===== src/rtl/vga_pkg.sv =====
// VGA raster constants and colour helpers shared by the timing stage and by
// the bitmap/sprite blocks that work in pixel coordinates.
package vga_pkg;

    // 640x480@60 horizontal timing, in pixels
    localparam int VGA_H_ACTIVE = 640;
    localparam int VGA_H_FP     = 16;
    localparam int VGA_H_SYNC   = 96;
    localparam int VGA_H_BP     = 48;
    localparam int VGA_H_TOTAL  = VGA_H_ACTIVE + VGA_H_FP + VGA_H_SYNC + VGA_H_BP;

    // 640x480@60 vertical timing, in lines
    localparam int VGA_V_ACTIVE = 480;
    localparam int VGA_V_FP     = 10;
    localparam int VGA_V_SYNC   = 2;
    localparam int VGA_V_BP     = 33;
    localparam int VGA_V_TOTAL  = VGA_V_ACTIVE + VGA_V_FP + VGA_V_SYNC + VGA_V_BP;

    // Sync windows (inclusive) for the default timing
    localparam int VGA_HS_START = VGA_H_ACTIVE + VGA_H_FP;
    localparam int VGA_HS_END   = VGA_HS_START + VGA_H_SYNC - 1;
    localparam int VGA_VS_START = VGA_V_ACTIVE + VGA_V_FP;
    localparam int VGA_VS_END   = VGA_VS_START + VGA_V_SYNC - 1;

    // Colour produced by the object priority mux
    typedef struct packed {
        logic [2:0] r;
        logic [2:0] g;
        logic [1:0] b;
    } rgb332_t;

    // Colour driven onto the 4:4:4 DAC
    typedef struct packed {
        logic [3:0] r;
        logic [3:0] g;
        logic [3:0] b;
    } rgb444_t;

    // Widen by replicating the top bits so full scale stays full scale (FF -> FFF)
    function automatic rgb444_t rgb332_to_444(input rgb332_t c);
        rgb444_t o;
        o.r = {c.r, c.r[2]};
        o.g = {c.g, c.g[2]};
        o.b = {c.b, c.b};
        return o;
    endfunction

endpackage


===== src/rtl/vga_timing_out_sync_delay_line.sv =====
// Enable-gated shift register used to line up sync/blank with the colour
// pipeline. DEPTH=0 degenerates to a wire.
module sync_delay_line #(
    parameter int               WIDTH     = 3,
    parameter int               DEPTH     = 1,
    parameter logic [WIDTH-1:0] RESET_VAL = '0
) (
    input  logic             clk,
    input  logic             reset,
    input  logic             en,
    input  logic [WIDTH-1:0] d,
    output logic [WIDTH-1:0] q
);

    generate
        if (DEPTH == 0) begin : g_bypass
            assign q = d;
        end else begin : g_shift
            logic [WIDTH-1:0] stage_q [DEPTH];

            // Shift one stage per enable; reset loads every stage with RESET_VAL
            always_ff @(posedge clk) begin
                if (reset) begin
                    for (int i = 0; i < DEPTH; i++) begin
                        stage_q[i] <= RESET_VAL;
                    end
                end else if (en) begin
                    stage_q[0] <= d;
                    for (int i = 1; i < DEPTH; i++) begin
                        stage_q[i] <= stage_q[i-1];
                    end
                end
            end

            assign q = stage_q[DEPTH-1];
        end
    endgenerate

endmodule


===== src/rtl/vga_timing_out.sv =====
// Final VGA stage: raster counters, sync/blank decode delayed to match the
// pixel pipeline, colour expansion and the registered DAC/sync outputs.
// There is no FSM: all state is the divider, the counters, the delay line
// and the output registers.
module vga_timing_out
    import vga_pkg::*;
#(
    parameter int H_ACTIVE = VGA_H_ACTIVE,
    parameter int H_FP     = VGA_H_FP,
    parameter int H_SYNC   = VGA_H_SYNC,
    parameter int H_BP     = VGA_H_BP,
    parameter int V_ACTIVE = VGA_V_ACTIVE,
    parameter int V_FP     = VGA_V_FP,
    parameter int V_SYNC   = VGA_V_SYNC,
    parameter int V_BP     = VGA_V_BP,
    parameter int CLK_DIV  = 2,   // clk cycles per pixel, 1..8
    parameter int RGB_LAT  = 1    // pixel ticks from pixelX/Y to matching RGBIn, 0..4
) (
    input  logic        clk,
    input  logic        reset,
    input  logic [7:0]  RGBIn,
    output logic        pixEn,
    output logic [10:0] pixelX,
    output logic [10:0] pixelY,
    output logic        startOfFrame,
    output logic [3:0]  vgaR,
    output logic [3:0]  vgaG,
    output logic [3:0]  vgaB,
    output logic        hsyncN,
    output logic        vsyncN,
    output logic        blankN
);

    localparam int H_TOTAL = H_ACTIVE + H_FP + H_SYNC + H_BP;
    localparam int V_TOTAL = V_ACTIVE + V_FP + V_SYNC + V_BP;

    localparam logic [10:0] H_LAST   = 11'(H_TOTAL - 1);
    localparam logic [10:0] V_LAST   = 11'(V_TOTAL - 1);
    localparam logic [10:0] H_ACT    = 11'(H_ACTIVE);
    localparam logic [10:0] V_ACT    = 11'(V_ACTIVE);
    localparam logic [10:0] HS_FIRST = 11'(H_ACTIVE + H_FP);
    localparam logic [10:0] HS_LAST  = 11'(H_ACTIVE + H_FP + H_SYNC - 1);
    localparam logic [10:0] VS_FIRST = 11'(V_ACTIVE + V_FP);
    localparam logic [10:0] VS_LAST  = 11'(V_ACTIVE + V_FP + V_SYNC - 1);
    localparam logic [2:0]  DIV_LAST = 3'(CLK_DIV - 1);

    logic [2:0] div_q;
    logic [2:0] div_next;
    logic       act_raw, hs_raw, vs_raw;
    logic       act_d, hs_d, vs_d;
    logic [2:0] dl_q;
    rgb444_t    colour;

    // Next divider value; wraps at CLK_DIV-1
    always_comb begin
        div_next = (div_q == DIV_LAST) ? 3'd0 : div_q + 3'd1;
    end

    // Divider and pixel tick; pixEn is registered so it is high exactly
    // while the divider sits at its last value
    always_ff @(posedge clk) begin
        if (reset) begin
            div_q <= 3'd0;
            pixEn <= 1'b0;
        end else begin
            div_q <= div_next;
            pixEn <= (div_next == DIV_LAST);
        end
    end

    // Raster counters advance once per pixel tick
    always_ff @(posedge clk) begin
        if (reset) begin
            pixelX <= 11'd0;
            pixelY <= 11'd0;
        end else if (pixEn) begin
            if (pixelX == H_LAST) begin
                pixelX <= 11'd0;
                pixelY <= (pixelY == V_LAST) ? 11'd0 : pixelY + 11'd1;
            end else begin
                pixelX <= pixelX + 11'd1;
            end
        end
    end

    // Frame tick: coincides with the first clk that shows (0,0)
    always_ff @(posedge clk) begin
        if (reset) begin
            startOfFrame <= 1'b0;
        end else begin
            startOfFrame <= pixEn && (pixelX == H_LAST) && (pixelY == V_LAST);
        end
    end

    // Raw decode from the live counters
    assign act_raw = (pixelX < H_ACT) && (pixelY < V_ACT);
    assign hs_raw  = (pixelX >= HS_FIRST) && (pixelX <= HS_LAST);
    assign vs_raw  = (pixelY >= VS_FIRST) && (pixelY <= VS_LAST);

    // Hold sync/blank back by the colour latency; reset content is
    // {sync inactive, blanked}
    sync_delay_line #(
        .WIDTH     (3),
        .DEPTH     (RGB_LAT),
        .RESET_VAL (3'b000)
    ) u_sync_delay (
        .clk   (clk),
        .reset (reset),
        .en    (pixEn),
        .d     ({hs_raw, vs_raw, act_raw}),
        .q     (dl_q)
    );

    assign {hs_d, vs_d, act_d} = dl_q;
    assign colour = rgb332_to_444(rgb332_t'(RGBIn));

    // Output registers: sample colour and delayed syncs on the pixel tick only
    always_ff @(posedge clk) begin
        if (reset) begin
            hsyncN <= 1'b1;
            vsyncN <= 1'b1;
            blankN <= 1'b0;
            vgaR   <= 4'd0;
            vgaG   <= 4'd0;
            vgaB   <= 4'd0;
        end else if (pixEn) begin
            hsyncN <= ~hs_d;
            vsyncN <= ~vs_d;
            blankN <= act_d;
            vgaR   <= act_d ? colour.r : 4'd0;
            vgaG   <= act_d ? colour.g : 4'd0;
            vgaB   <= act_d ? colour.b : 4'd0;
        end
    end

endmodule


===== config.mk =====
export PLATFORM = ihp-sg13g2
export DESIGN_NAME = vga_timing_out
export DESIGN_NICKNAME = d
export VERILOG_FILES = /design/src/rtl/vga_pkg.sv /design/src/rtl/vga_timing_out_sync_delay_line.sv /design/src/rtl/vga_timing_out.sv
export SDC_FILE = /design/constraint.sdc
export NUM_CORES = 1
export LEC_CHECK = 0
export BUFFER_PORTS_ARGS = -buffer_cell sg13g2_buf_2
export CORE_ASPECT_RATIO = 1.2
export CORE_MARGIN = 20
export CORE_UTILIZATION = 50
export CTS_BUF_LIST = sg13g2_buf_4 sg13g2_buf_8
export CTS_CLUSTER_DIAMETER = 80
export DETAILED_ROUTE_END_ITERATION = 6
export PLACE_DENSITY = 0.85
export RECOVER_POWER = 25
export SYNTH_ARGS = -nofsm -noshare
export SYNTH_HDL_FRONTEND = slang
export SYNTH_SLANG_ARGS = --single-unit
export TNS_END_PERCENT = 5

===== constraint.sdc =====
create_clock -name clk -period 1.24 [get_ports clk]
set_input_delay 0.124 -clock clk [delete_from_list [all_inputs] [get_ports clk]]
set_output_delay 0.124 -clock clk [all_outputs]
set_load 0.1 [all_outputs]

* Yosys cells after proc, flatten, opt, wreduce, memory -nomap -nowiden
Memories as Yosys holds them, arrays and structs flattened.
Cells that the tools add are included.
** Word-level totals
- Flip-flop bits (word level) :: 42
- Memory bits (writable) :: 3
- Input bits :: 10
- Output and inout port bits :: 39
- Logic and storage cells :: 47
- Memories :: 1
** Cells by class
- Add/subtract/negate cells :: 3
- Magnitude comparators :: 6
- Eq/ne operators :: 4
- Multiplexer cells :: 13
- Bitwise gates (word level) :: 2
- Reductions and logical operators :: 7
** Memories
- u_sync_delay.g_shift.stage_q :: words 1, width 3, rd ports 1, clocked after Yosys merged registers in 0, wr ports 1, RTL line vga_timing_out_sync_delay_line.sv:19 : logic [WIDTH-1:0] stage_q [DEPTH];
** Operator list (number)
- adder 11 x 1 -> 11 bit, second input constant :: 2
- == test 11 x 10 -> 1 bit, second input constant :: 2
- two-way mux 11 bit :: 2
- two-way mux 4 bit :: 3
- greater-or-equal comparator 11 x 10 -> 1 bit, second input constant :: 1
- greater-or-equal comparator 11 x 9 -> 1 bit, second input constant :: 1
- less-or-equal comparator 11 x 10 -> 1 bit, second input constant :: 1
- less-or-equal comparator 11 x 9 -> 1 bit, second input constant :: 1
- < comparator 11 x 10 -> 1 bit, second input constant :: 1
- < comparator 11 x 9 -> 1 bit, second input constant :: 1
- == test 3 x 1 -> 1 bit, second input constant :: 2
- two-way mux 1 bit :: 6
- two-way mux 3 bit :: 2
- logical AND 1 bit :: 5
- adder 3 x 1 -> 3 bit, second input constant :: 1
- OR reduction 3 bit :: 1
- NOT 1 bit :: 2
- AND reduction 2 bit :: 1

* Logic depth before layout (Yosys ltp)
Gate-level depths: netlist of the first run.
- Word-level depth :: 5
- Mapped depth :: 5
- Mapped depth without buffers :: 4

* Modules after synthesis
From an unflattened synthesis of the first run, not the netlist that was laid out.
** Second synthesis, totals
- Cells, all modules :: 205
- Area, all modules :: 3586.7 sq um
** By module, submodules not included
- vga_timing_out :: instances 1, cells each 192, area an instance 3356.3 sq um, sequential area each 1861.6 sq um
- sync_delay_line :: instances 1, cells each 13, area an instance 230.4 sq um, sequential area each 147.0 sq um

* Worst setup path before layout of the first run
OpenSTA, ideal clock, no wires.
- Path kind :: register to register
- From :: reg pixelX[0]
- To :: reg pixelY[2]
- Setup time :: 0.141 ns
- Arrival :: 1.419 ns
- Data required time :: 1.099 ns
- Setup slack :: -0.319 ns
- Stages on the path, launching flop included :: 5
- Buffers on the path :: 0
- Clock period less this slack :: 1.559 ns
- Path through :: dfrbpq_1 -> nand4_1 -> nor4_2 -> nand4_1 -> a221oi_1
** On the way
- Word-level cells in the longest chain between the ends :: 2
** Ends and longest elaborated chain
- from (decl) :: RTL line vga_timing_out.sv:23 : output logic [10:0] pixelX,
- from (signal assigned) :: RTL line vga_timing_out.sv:81 : pixelX <= pixelX + 11'd1;
- == test 11 x 10 -> 1 bit :: RTL line vga_timing_out.sv:77 : if (pixelX == H_LAST) begin
- AND reduction 2 bit (no source line)
- to (signal assigned) :: RTL line vga_timing_out.sv:79 : pixelY <= (pixelY == V_LAST) ? 11'd0 : pixelY + 11'd1;
- to (decl) :: RTL line vga_timing_out.sv:24 : output logic [10:0] pixelY,
No other way between the ends.
A chain may end at the register's enable or synchronous reset.

* Final worst setup path of the first run
- From :: reg pixelX[10]
- To :: reg pixelY[7]
The elaborated chain is that of the path after synthesis.

==> reports/summary.txt, run 1 <==
Placeable core area: 6680 sq um
Worst skew pair latency: 0.23 ns
Fmax: 853 MHz
Antenna Cells: 0
CTS tree: done
Tapcells: 0
Clock network fraction of design power: 23.4%
Design Area, Final: 4590 sq um
Required time worst endpoint: 1.35 ns
LEAKAGE: 150 nW
Total GRT Usage: 6.86%
Dpl hpwl: 5670 um
Nets: 328
Antenna viol nets, final: 0
Worst hold start: reset
Worst Skew: 0.00405 ns
Clock transition at path regs: 0.05 ns
Top cell type's share of synthesized area: 56.1%
Placement Rows: 23
Comb pwr share: 5.7%
Slew headroom: 82.9%
Syn Area/Cell: 17.5 sq um
Syn Std Cell Area: 3580 sq um
Drt wl/cell: 22.5 um
Critical path data arrival time: 1.28 ns
CTS hold repair buffers: 0
Final Critical Period: 1.17 ns
R2r setup slk: 0.07 ns
Power Dens Cells: 557 nW/um^2
End of the worst register-to-register path: pixelY[7]
YS warnings: 1
RSZ-0062 raised after global routing: true
Total CTS buffers: 9
Clk buf depth: 2
I/O Pins: 49
Synth cell types: 27
CP Buf/Inv Count: 1
GP Congestion: 0.491
Clock Sinks: 41
Max IR drop VDD: 3.93 mV
Post-DP Area: 4420 sq um
H-tree lvl count: 3
NetSw: 0.442 mW
DRC Markers: 0
Final Hold Viols: 0
Hold path depth: 2
Post-synthesis sequential area ratio: 56.1%
Area Growth Syn to Fin: 28.2%
Fin Setup TNS: 0 ns
DIE WIDTH: 117 um
Cell Chain, Critical Path: or4_1 > or4_2 > buf_4 > or3_1 > a21oi_1
Worst Setup Start Kind: flop
CP top delay family: simple AND/OR/NAND/NOR gates
Slew of the pin with the lowest slew margin: 0.429 ns
Worst setup path category: reg -> reg
Gr ovfl total: 0
Final WL: 7260 um
Share of cells above drive strength 1: 20.1%
Slowest stage delay, CP: 0.30 ns
CTS root buffer: buf_4
CP Capture Type: flop
Max-fanout violation count: 0
Synth Instances: 205
Slowest CP cell: or4_2
Port buffer count: 48
Routed via count: 1,820
Internal Power: 2.12 mW
Drt first pass iters: 4
Initial core utilization: 53.6%
Status: finished, final reports clean
Vias in the first global route: 1,829
Top FF cell, synth: dfrbpq_1
Vias per inst: 5.63
Flop pwr share: 70.9%
Reg2reg path depth: 5
Die height: 133 um
Fillers: 337
Largest net degree at the start of global routing: 9
First-pass GRT wire length: 11,800 um
Drt initial violations: 115
Worst Path Max Fanout: 7
Switching part of the total: 17.3%
Flops & latches, synth: 41
Worst reg2reg path startpoint: pixelX[10]
Final period utilization: 94.5%
Die area: 15,600 sq um
Initial antenna violation count: 0
Max Cap Violations: 0
Setup violators final: 0
Area leader, netlist: dfrbpq_1
Synth top area cells: dfrbpq_1 (56%), nor2_1 (4.9%), o21ai_1 (3.5%)
Tightest Hold Check Type: in -> reg
Hold endpoint: pixelY[1]
Fin. max-slew vios: 0
## power by group through the flow
stage	logic, mW	registers (mW)	clock network [mW]
2_1_floorplan	0.0563	1.89	0
6_report	0.146	1.81	0.599
3_5_place_dp	0.146	1.84	0
3_3_place_gp	0.143	1.84	0
4_1_cts	0.146	1.81	0.617
5_1_grt	0.159	1.81	0.666
## Yosys cell counts, types with 2 or more instances
master and number:
inv_1 8, and3_1 2, a22oi_1 10, o21ai_1 14, nor4_1 7, xor2_1 7, a21oi_1 13, and2_1 4
nor2_1 24, nand3b_1 2, nand3_1 6, nand2b_1 2, nand4_1 8, buf_1 12, and4_1 4, a221oi_1 2
dfrbpq_1 41, nand2_1 15, or3_1 7, xnor2_1 5, nor3_1 6
## layout by cell type, fill, tap and decap left out
| cell | count |
|---|---|
| or4_1 | 1 |
| xnor2_1 | 5 |
| and3_1 | 2 |
| and4_1 | 4 |
| nand3b_1 | 2 |
| dfrbpq_1 | 26 |
| buf_2 | 38 |
| nand3_1 | 6 |
| o21ai_1 | 14 |
| or4_2 | 1 |
| nor4_2 | 1 |
| inv_1 | 15 |
| and2_1 | 4 |
| buf_4 | 10 |
| nor4_1 | 7 |
| buf_1 | 36 |
| or3_1 | 7 |
| a22oi_1 | 10 |
| a21oi_1 | 13 |
| a221oi_1 | 2 |
| nor2_1 | 24 |
| nor3_1 | 6 |
| nand2b_1 | 2 |
| xor2_1 | 7 |
| nand4_1 | 8 |
| tiehi | 41 |
| or2_1 | 1 |
| dfrbpq_2 | 15 |
| nand2_1 | 15 |
## state kept, by name, summed over array words and instances, names as in the netlist
| signal | count |
|---|---|
| pixelY | 11 |
| hsyncN | 1 |
| pixelX | 11 |
| pixEn | 1 |
| vgaR | 3 |
| u_sync_delay.g_shift.stage_q | 3 |
| div_q | 3 |
| vgaG | 3 |
| vgaB | 2 |
| startOfFrame | 1 |
| vsyncN | 1 |
| blankN | 1 |
## per-stage QoR
step	hold slack [ns]	instances	power [mW]	utilization, %	worst slack [ns]
floorplan	0.248	245	1.94	-	-0.0650
global placement	0.272	304	1.98	66.2	0.0625
detailed placement	0.277	304	1.98	66.2	0.0652
CTS	0.0571	320	2.58	68.8	0.0412
global route	0.0493	323	2.64	68.8	-0.00235
finish	0.0662	323	2.56	68.8	0.0677
## final cells by class
cell class | count | area (sq um) | share of cell area (%)
multi-input combinational | 142 | 1430 | 31.1
clock inverter | 7 | 38.1 | 0.830
timing repair buffer | 75 | 621 | 13.5
clock buffer | 9 | 131 | 2.84
tie | 41 | 298 | 6.48
sequential | 41 | 2040 | 44.3
inverter | 8 | 43.5 | 0.948
## worst max-delay path by stage
| stage | startpoint | end | depth (start not counted) | slack [ns] |
|---|---|---|---|---|
| after detailed placement | pixelY[0] | pixelY[7] | 5 | 0.07 |
| after global routing | pixelX[1] | pixelY[3] | 6 | -0.002 |
| after floorplan | pixelX[7] | pixelY[2] | 4 | -0.06 |
| after global placement | pixelY[0] | pixelY[7] | 5 | 0.06 |
| final | pixelX[10] | pixelY[7] | 5 | 0.07 |
| after CTS | pixelX[10] | pixelY[7] | 5 | 0.04 |
## timing repair
action,CTS,global route
endpoints found under the setup margin,0,5
setup buffers,0,3
gates resized for setup,0,1
hold endpoints to repair,0,0
## worst register-to-register path: stages (launching register included)
cell,delay [ns]
dfrbpq_2,0.19
or4_1,0.22
or4_2,0.30
buf_4,0.12
or3_1,0.15
a21oi_1,0.07
## layer usage
| layer | GRT usage, % | vias to the layer above | routed length, um |
|---|---|---|---|
| Metal1 | - | 950 | - |
| Metal2 | 20.7 | 795 | 4240 |
| Metal3 | 8.40 | 75 | 2630 |
| Metal4 | 0 | 0 | 388 |
| Metal5 | 0 | - | 0 |
## kinds of logic (layout without fill, tap and decap cells)
group | count (synthesis) | count (layout) | share of synthesized area (%)
other cells | 1 | 41 | 0.203
compound gates | 39 | 39 | 10.7
xor+xnor | 12 | 12 | 4.86
simple gates | 91 | 91 | 24.3
flops | 41 | 41 | 56.1
buf+inv | 21 | 99 | 3.90
Note: power is estimated with default switching activity, not from simulation.
==> run 2, diff against run 1 <==
--- a/config.mk
+++ b/config.mk
@@ -8,11 +8,10 @@
 export BUFFER_PORTS_ARGS = -buffer_cell sg13g2_buf_2
 export CORE_ASPECT_RATIO = 1.2
 export CORE_MARGIN = 20
-export CORE_UTILIZATION = 50
-export CTS_BUF_LIST = sg13g2_buf_4 sg13g2_buf_8
+export CORE_UTILIZATION = 49
 export CTS_CLUSTER_DIAMETER = 80
 export DETAILED_ROUTE_END_ITERATION = 6
-export PLACE_DENSITY = 0.85
+export PLACE_DENSITY = 0.84
 export RECOVER_POWER = 25
 export SYNTH_ARGS = -nofsm -noshare
 export SYNTH_HDL_FRONTEND = slang
==> reports/summary.txt, run 2 (synthesis results as in run 1) <==
Fin. max-slew vios: 0
DIE WIDTH: 118 um
Tapcells: 0
H-tree lvl count: 3
Nets: 326
Worst setup path category: reg -> reg
Power Dens Cells: 557 nW/um^2
I/O Pins: 49
Slew headroom: 82.6%
Final core occ: 64.8%
CP Capture Type: flop
DRC Markers: 0
Required time worst endpoint: 1.34 ns
Fillers: 381
Die height: 134 um
Area Growth Syn to Fin: 27.7%
Clk buf depth: 2
Gr ovfl total: 0
Max Cap Violations: 0
Slew of the pin with the lowest slew margin: 0.435 ns
Register Area: 2040 sq um
Max-fanout violation count: 0
Drt wl/cell: 22.4 um
Initial core utilization: 50.8%
Final WS setup: 0.0546 ns
Tightest Hold Check Type: in -> reg
Worst slack, placed: 0.0345 ns
Largest net degree at the start of global routing: 9
GP Congestion: 0.493
Drt initial violations: 153
CTS tree: done
Status: finished, final reports clean
Clock Sinks: 41
Die area: 15,800 sq um
Routed via count: 1,750
Total GRT Usage: 6.52%
Worst Skew: 0.00621 ns
Vias in the first global route: 1,738
LEAKAGE: 171 nW
Area taken by multi-input logic gates: 1430 sq um
Worst Setup Start Kind: flop
Setup violators final: 0
Max IR drop VDD: 4.91 mV
Top Registers: pixelX: 11 flops, pixelY: 11 flops
Worst skew pair latency: 0.23 ns
Cts repair resizes: 0
Share of cells above drive strength 1: 19.6%
Dpl hpwl: 5770 um
Fmax: 844 MHz
Drt first pass iters: 4
CTS root buffer: buf_4
Final period utilization: 95.6%
Antenna viol nets, final: 0
Commonest non-fill, non-tap cell in the layout: tiehi
First-pass GRT wire length: 11,200 um
Critical path data arrival time: 1.29 ns
Vias per inst: 5.45
Final Critical Period: 1.19 ns
CTS hold repair buffers: 0
Clock transition at path regs: 0.05 ns
Total CTS buffers: 9
Worst Path Max Fanout: 7
Cell Count, Final, Fillers Out: 321
Antenna Cells: 0
Placed cell count: 303
Final WL: 7200 um
Initial antenna violation count: 0
Commonest cells after routing, fill and taps aside: tiehi (41), buf_2 (36), buf_1 (36)
Port buffer count: 48
Placeable core area: 7050 sq um
Final Hold Viols: 0
Placement Rows: 24
## run 2: changes by cell type in the layout (fill, tap and decap cells not counted), sizes merged
cell | before | now
buf | 84 | 82
## run 2: report_power, final
group	switching (mW)	internal, mW
sequential	0.0108	1.80
combinational	0.115	0.0307
clock	0.304	0.283
## run 2: final cells by class
cell class                 count  area share, %
sequential                    41           44.5
inverter                       8          0.952
timing repair buffer          73           13.2
clock inverter                 7          0.833
tie                           41           6.51
clock buffer                   9           2.86
multi-input combinational    142           31.2
## run 2: final timing paths
check / from / slack (ns) / to / cells past startpoint
max reg2reg: pixelX[10] / 0.05 / pixelY[7] / 5
min: RGBIn[2] / 0.08 / vgaG[1] / 3
min reg2reg: div_q[0] / 0.30 / div_q[0] / 1
max: pixelX[10] / 0.05 / pixelY[7] / 5
## run 2: repair_timing
action | 4_1_cts | 5_1_grt
hold endpoints to repair | 0 | 0
setup endpoints to repair | 0 | 6
setup buffers | 0 | 2
## run 2: per-layer routing
| layer | vias to the layer above | global-route usage [%] | wire (um) |
|---|---|---|---|
| Metal5 | - | 0 | 0 |
| Metal3 | 44 | 7.62 | 2600 |
| Metal1 | 950 | - | - |
| Metal4 | 0 | 0.153 | 163 |
| Metal2 | 756 | 20.1 | 4440 |
## run 2: worst max-delay path, stage by stage (launching register included)
cell and delay (ns):
dfrbpq_2 0.19, or4_1 0.23, or4_2 0.31, buf_4 0.12, or3_1 0.15, a21oi_1 0.07
## run 2: metrics by stage
step	total power, mW	cell area [sq um]	TNS [ns]	hold WS, ns
after floorplan	1.94	3900	-0.273	0.248
after global placement	1.98	4410	0	0.284
after detailed placement	1.98	4410	0	0.287
after CTS	2.56	4580	0	0.0480
after global routing	2.63	4570	-0.00717	0.0731
final	2.55	4570	0	0.0829
==> run 3, diff against run 2 <==
--- a/config.mk
+++ b/config.mk
@@ -8,10 +8,10 @@
 export BUFFER_PORTS_ARGS = -buffer_cell sg13g2_buf_2
 export CORE_ASPECT_RATIO = 1.2
 export CORE_MARGIN = 20
-export CORE_UTILIZATION = 49
+export CORE_UTILIZATION = 50
 export CTS_CLUSTER_DIAMETER = 80
 export DETAILED_ROUTE_END_ITERATION = 6
-export PLACE_DENSITY = 0.84
+export PLACE_DENSITY = 0.82
 export RECOVER_POWER = 25
 export SYNTH_ARGS = -nofsm -noshare
 export SYNTH_HDL_FRONTEND = slang
==> constraint.sdc (replaced) <==
create_clock -name clk -period 1.35 [get_ports clk]
set_input_delay 0.135 -clock clk [delete_from_list [all_inputs] [get_ports clk]]
set_output_delay 0.135 -clock clk [all_outputs]
set_load 0.1 [all_outputs]
==> reports/summary.txt, run 3 (synthesis results as in run 1) <==
CP top delay family: simple AND/OR/NAND/NOR gates
Antenna viol nets, final: 0
Top Registers: pixelX: 11 flops, pixelY: 11 flops
Slowest CP cell: or4_2
Hold path depth: 3
Power Dens Cells: 519 nW/um^2
Dpl hpwl: 5330 um
Vias in the first global route: 1,754
Routed Metal4 length: 265 um
Reg2reg path depth: 5
Placement Rows: 23
Final period utilization: 91.2%
Largest net degree at the start of global routing: 9
Slowest stage delay, CP: 0.30 ns
Worst reg2reg path startpoint: pixelX[10]
H-tree lvl count: 3
Vias per inst: 5.55
CTS tree: done
RSZ-0062 raised after global routing: false
Worst hold start: RGBIn[5]
LEAKAGE: 155 nW
Commonest non-fill, non-tap cell in the layout: tiehi
Die area: 15,600 sq um
Placeable core area: 6680 sq um
Hold Slack: 0.0959 ns
Total GRT Usage: 6.46%
Status: finished, final reports clean
Setup Fix Bufs, Post-CTS: 0
Slew of the pin with the lowest slew margin: 0.425 ns
DRC Markers: 0
Final WL: 6800 um
Slew headroom: 83.1%
CP Capture Type: flop
Worst Path Max Fanout: 7
Initial core utilization: 53.6%
I/O Pins: 49
Required time worst endpoint: 1.45 ns
Clk buf depth: 2
Max-fanout violation count: 0
Total CTS buffers: 9
Critical path data arrival time: 1.33 ns
Max Cap Violations: 0
Nets: 317
Tightest Hold Check Type: in -> reg
Fin Setup TNS: 0 ns
Drt initial violations: 83
Commonest cells after routing, fill and taps aside: tiehi (41), buf_2 (36), buf_1 (28)
Drt first pass iters: 4
Gr ovfl total: 0
Critical Path Sink: pixelY[6]
Setup violators final: 0
Metal3 WL: 2520 um
CTS hold repair buffers: 0
Initial antenna violation count: 0
Worst setup path category: reg -> reg
Cts repair resizes: 0
CP Depth: 5
Area Growth Syn to Fin: 25.7%
Worst Setup Start Kind: flop
CTS root buffer: buf_4
CP Buf/Inv Count: 1
Share of cells above drive strength 1: 20.2%
Fmax: 812 MHz
Worst Skew: 0.00560 ns
Antenna Cells: 0
Max IR drop VDD: 5.07 mV
Worst skew pair latency: 0.23 ns
WL Metal2: 4020 um
Drt wl/cell: 21.8 um
Fin. max-slew vios: 0
Routed via count: 1,733
Cell Chain, Critical Path: or4_1 > or4_2 > buf_1 > or3_1 > a21oi_1
Clock Sinks: 41
CP startpoint: pixelX[10]
Clock transition at path regs: 0.04 ns
Port buffer count: 48
Final Critical Period: 1.23 ns
First-pass GRT wire length: 11,000 um
Tapcells: 0
DIE WIDTH: 117 um
GP Congestion: 0.498
End of the worst register-to-register path: pixelY[6]
R2r setup slk: 0.12 ns
Final Hold Viols: 0
Die height: 133 um
run 3: changes by cell type in the layout (fill, tap and decap cells not counted):
cell and change:
buf_1 -8, buf_4 -1, dfrbpq_1 -1, dfrbpq_2 +1
run 3: report_power, final:
part	total (mW)	switching, mW	internal (mW)
clock network	0.542	0.281	0.260
logic	0.130	0.103	0.0269
registers	1.67	0.0116	1.66
total	2.34	0.396	1.94
run 3: through the flow:
| step | power [mW] | instances | utilization, % | cell area (sq um) | setup slack (ns) |
|---|---|---|---|---|---|
| floorplan | 1.78 | 245 | - | 3900 | 0.00514 |
| global placement | 1.82 | 296 | 65.2 | 4360 | 0.170 |
| detailed placement | 1.82 | 296 | 65.2 | 4360 | 0.139 |
| CTS | 2.36 | 312 | 67.8 | 4530 | 0.124 |
| global route | 2.42 | 312 | 67.4 | 4500 | 0.0511 |
| finish | 2.34 | 312 | 67.4 | 4500 | 0.119 |
run 3: worst min-delay path by stage:
stage                           end  slack (ns)
final                       vgaR[1]         0.1
after global routing        vgaR[1]        0.07
after CTS                 pixelY[1]        0.07
after detailed placement      pixEn        0.28
after global placement        pixEn        0.27
after floorplan             vgaB[1]        0.26
run 3: tightest hold or removal path: cells and delay by family:
family / cells / cell delay (ns)
simple gates: 1 / 0.04
compound gates: 1 / 0.06
buf+inv: 1 / 0.06
run 3: area by class of cell:
cell class	count	area, sq um
clock buffer	9	131
clock inverter	7	38.1
fill	348	2170
inverter	8	43.5
multi-input combinational	142	1430
sequential	41	2040
tie	41	298
timing repair buffer	64	530
run 3: routing by layer:
layer,share of wire (%),GRT usage [%],vias up
Metal5,0,0,-
Metal4,3.9,0,0
Metal3,37,8.01,44
Metal2,59,19.4,766
Metal1,-,-,923
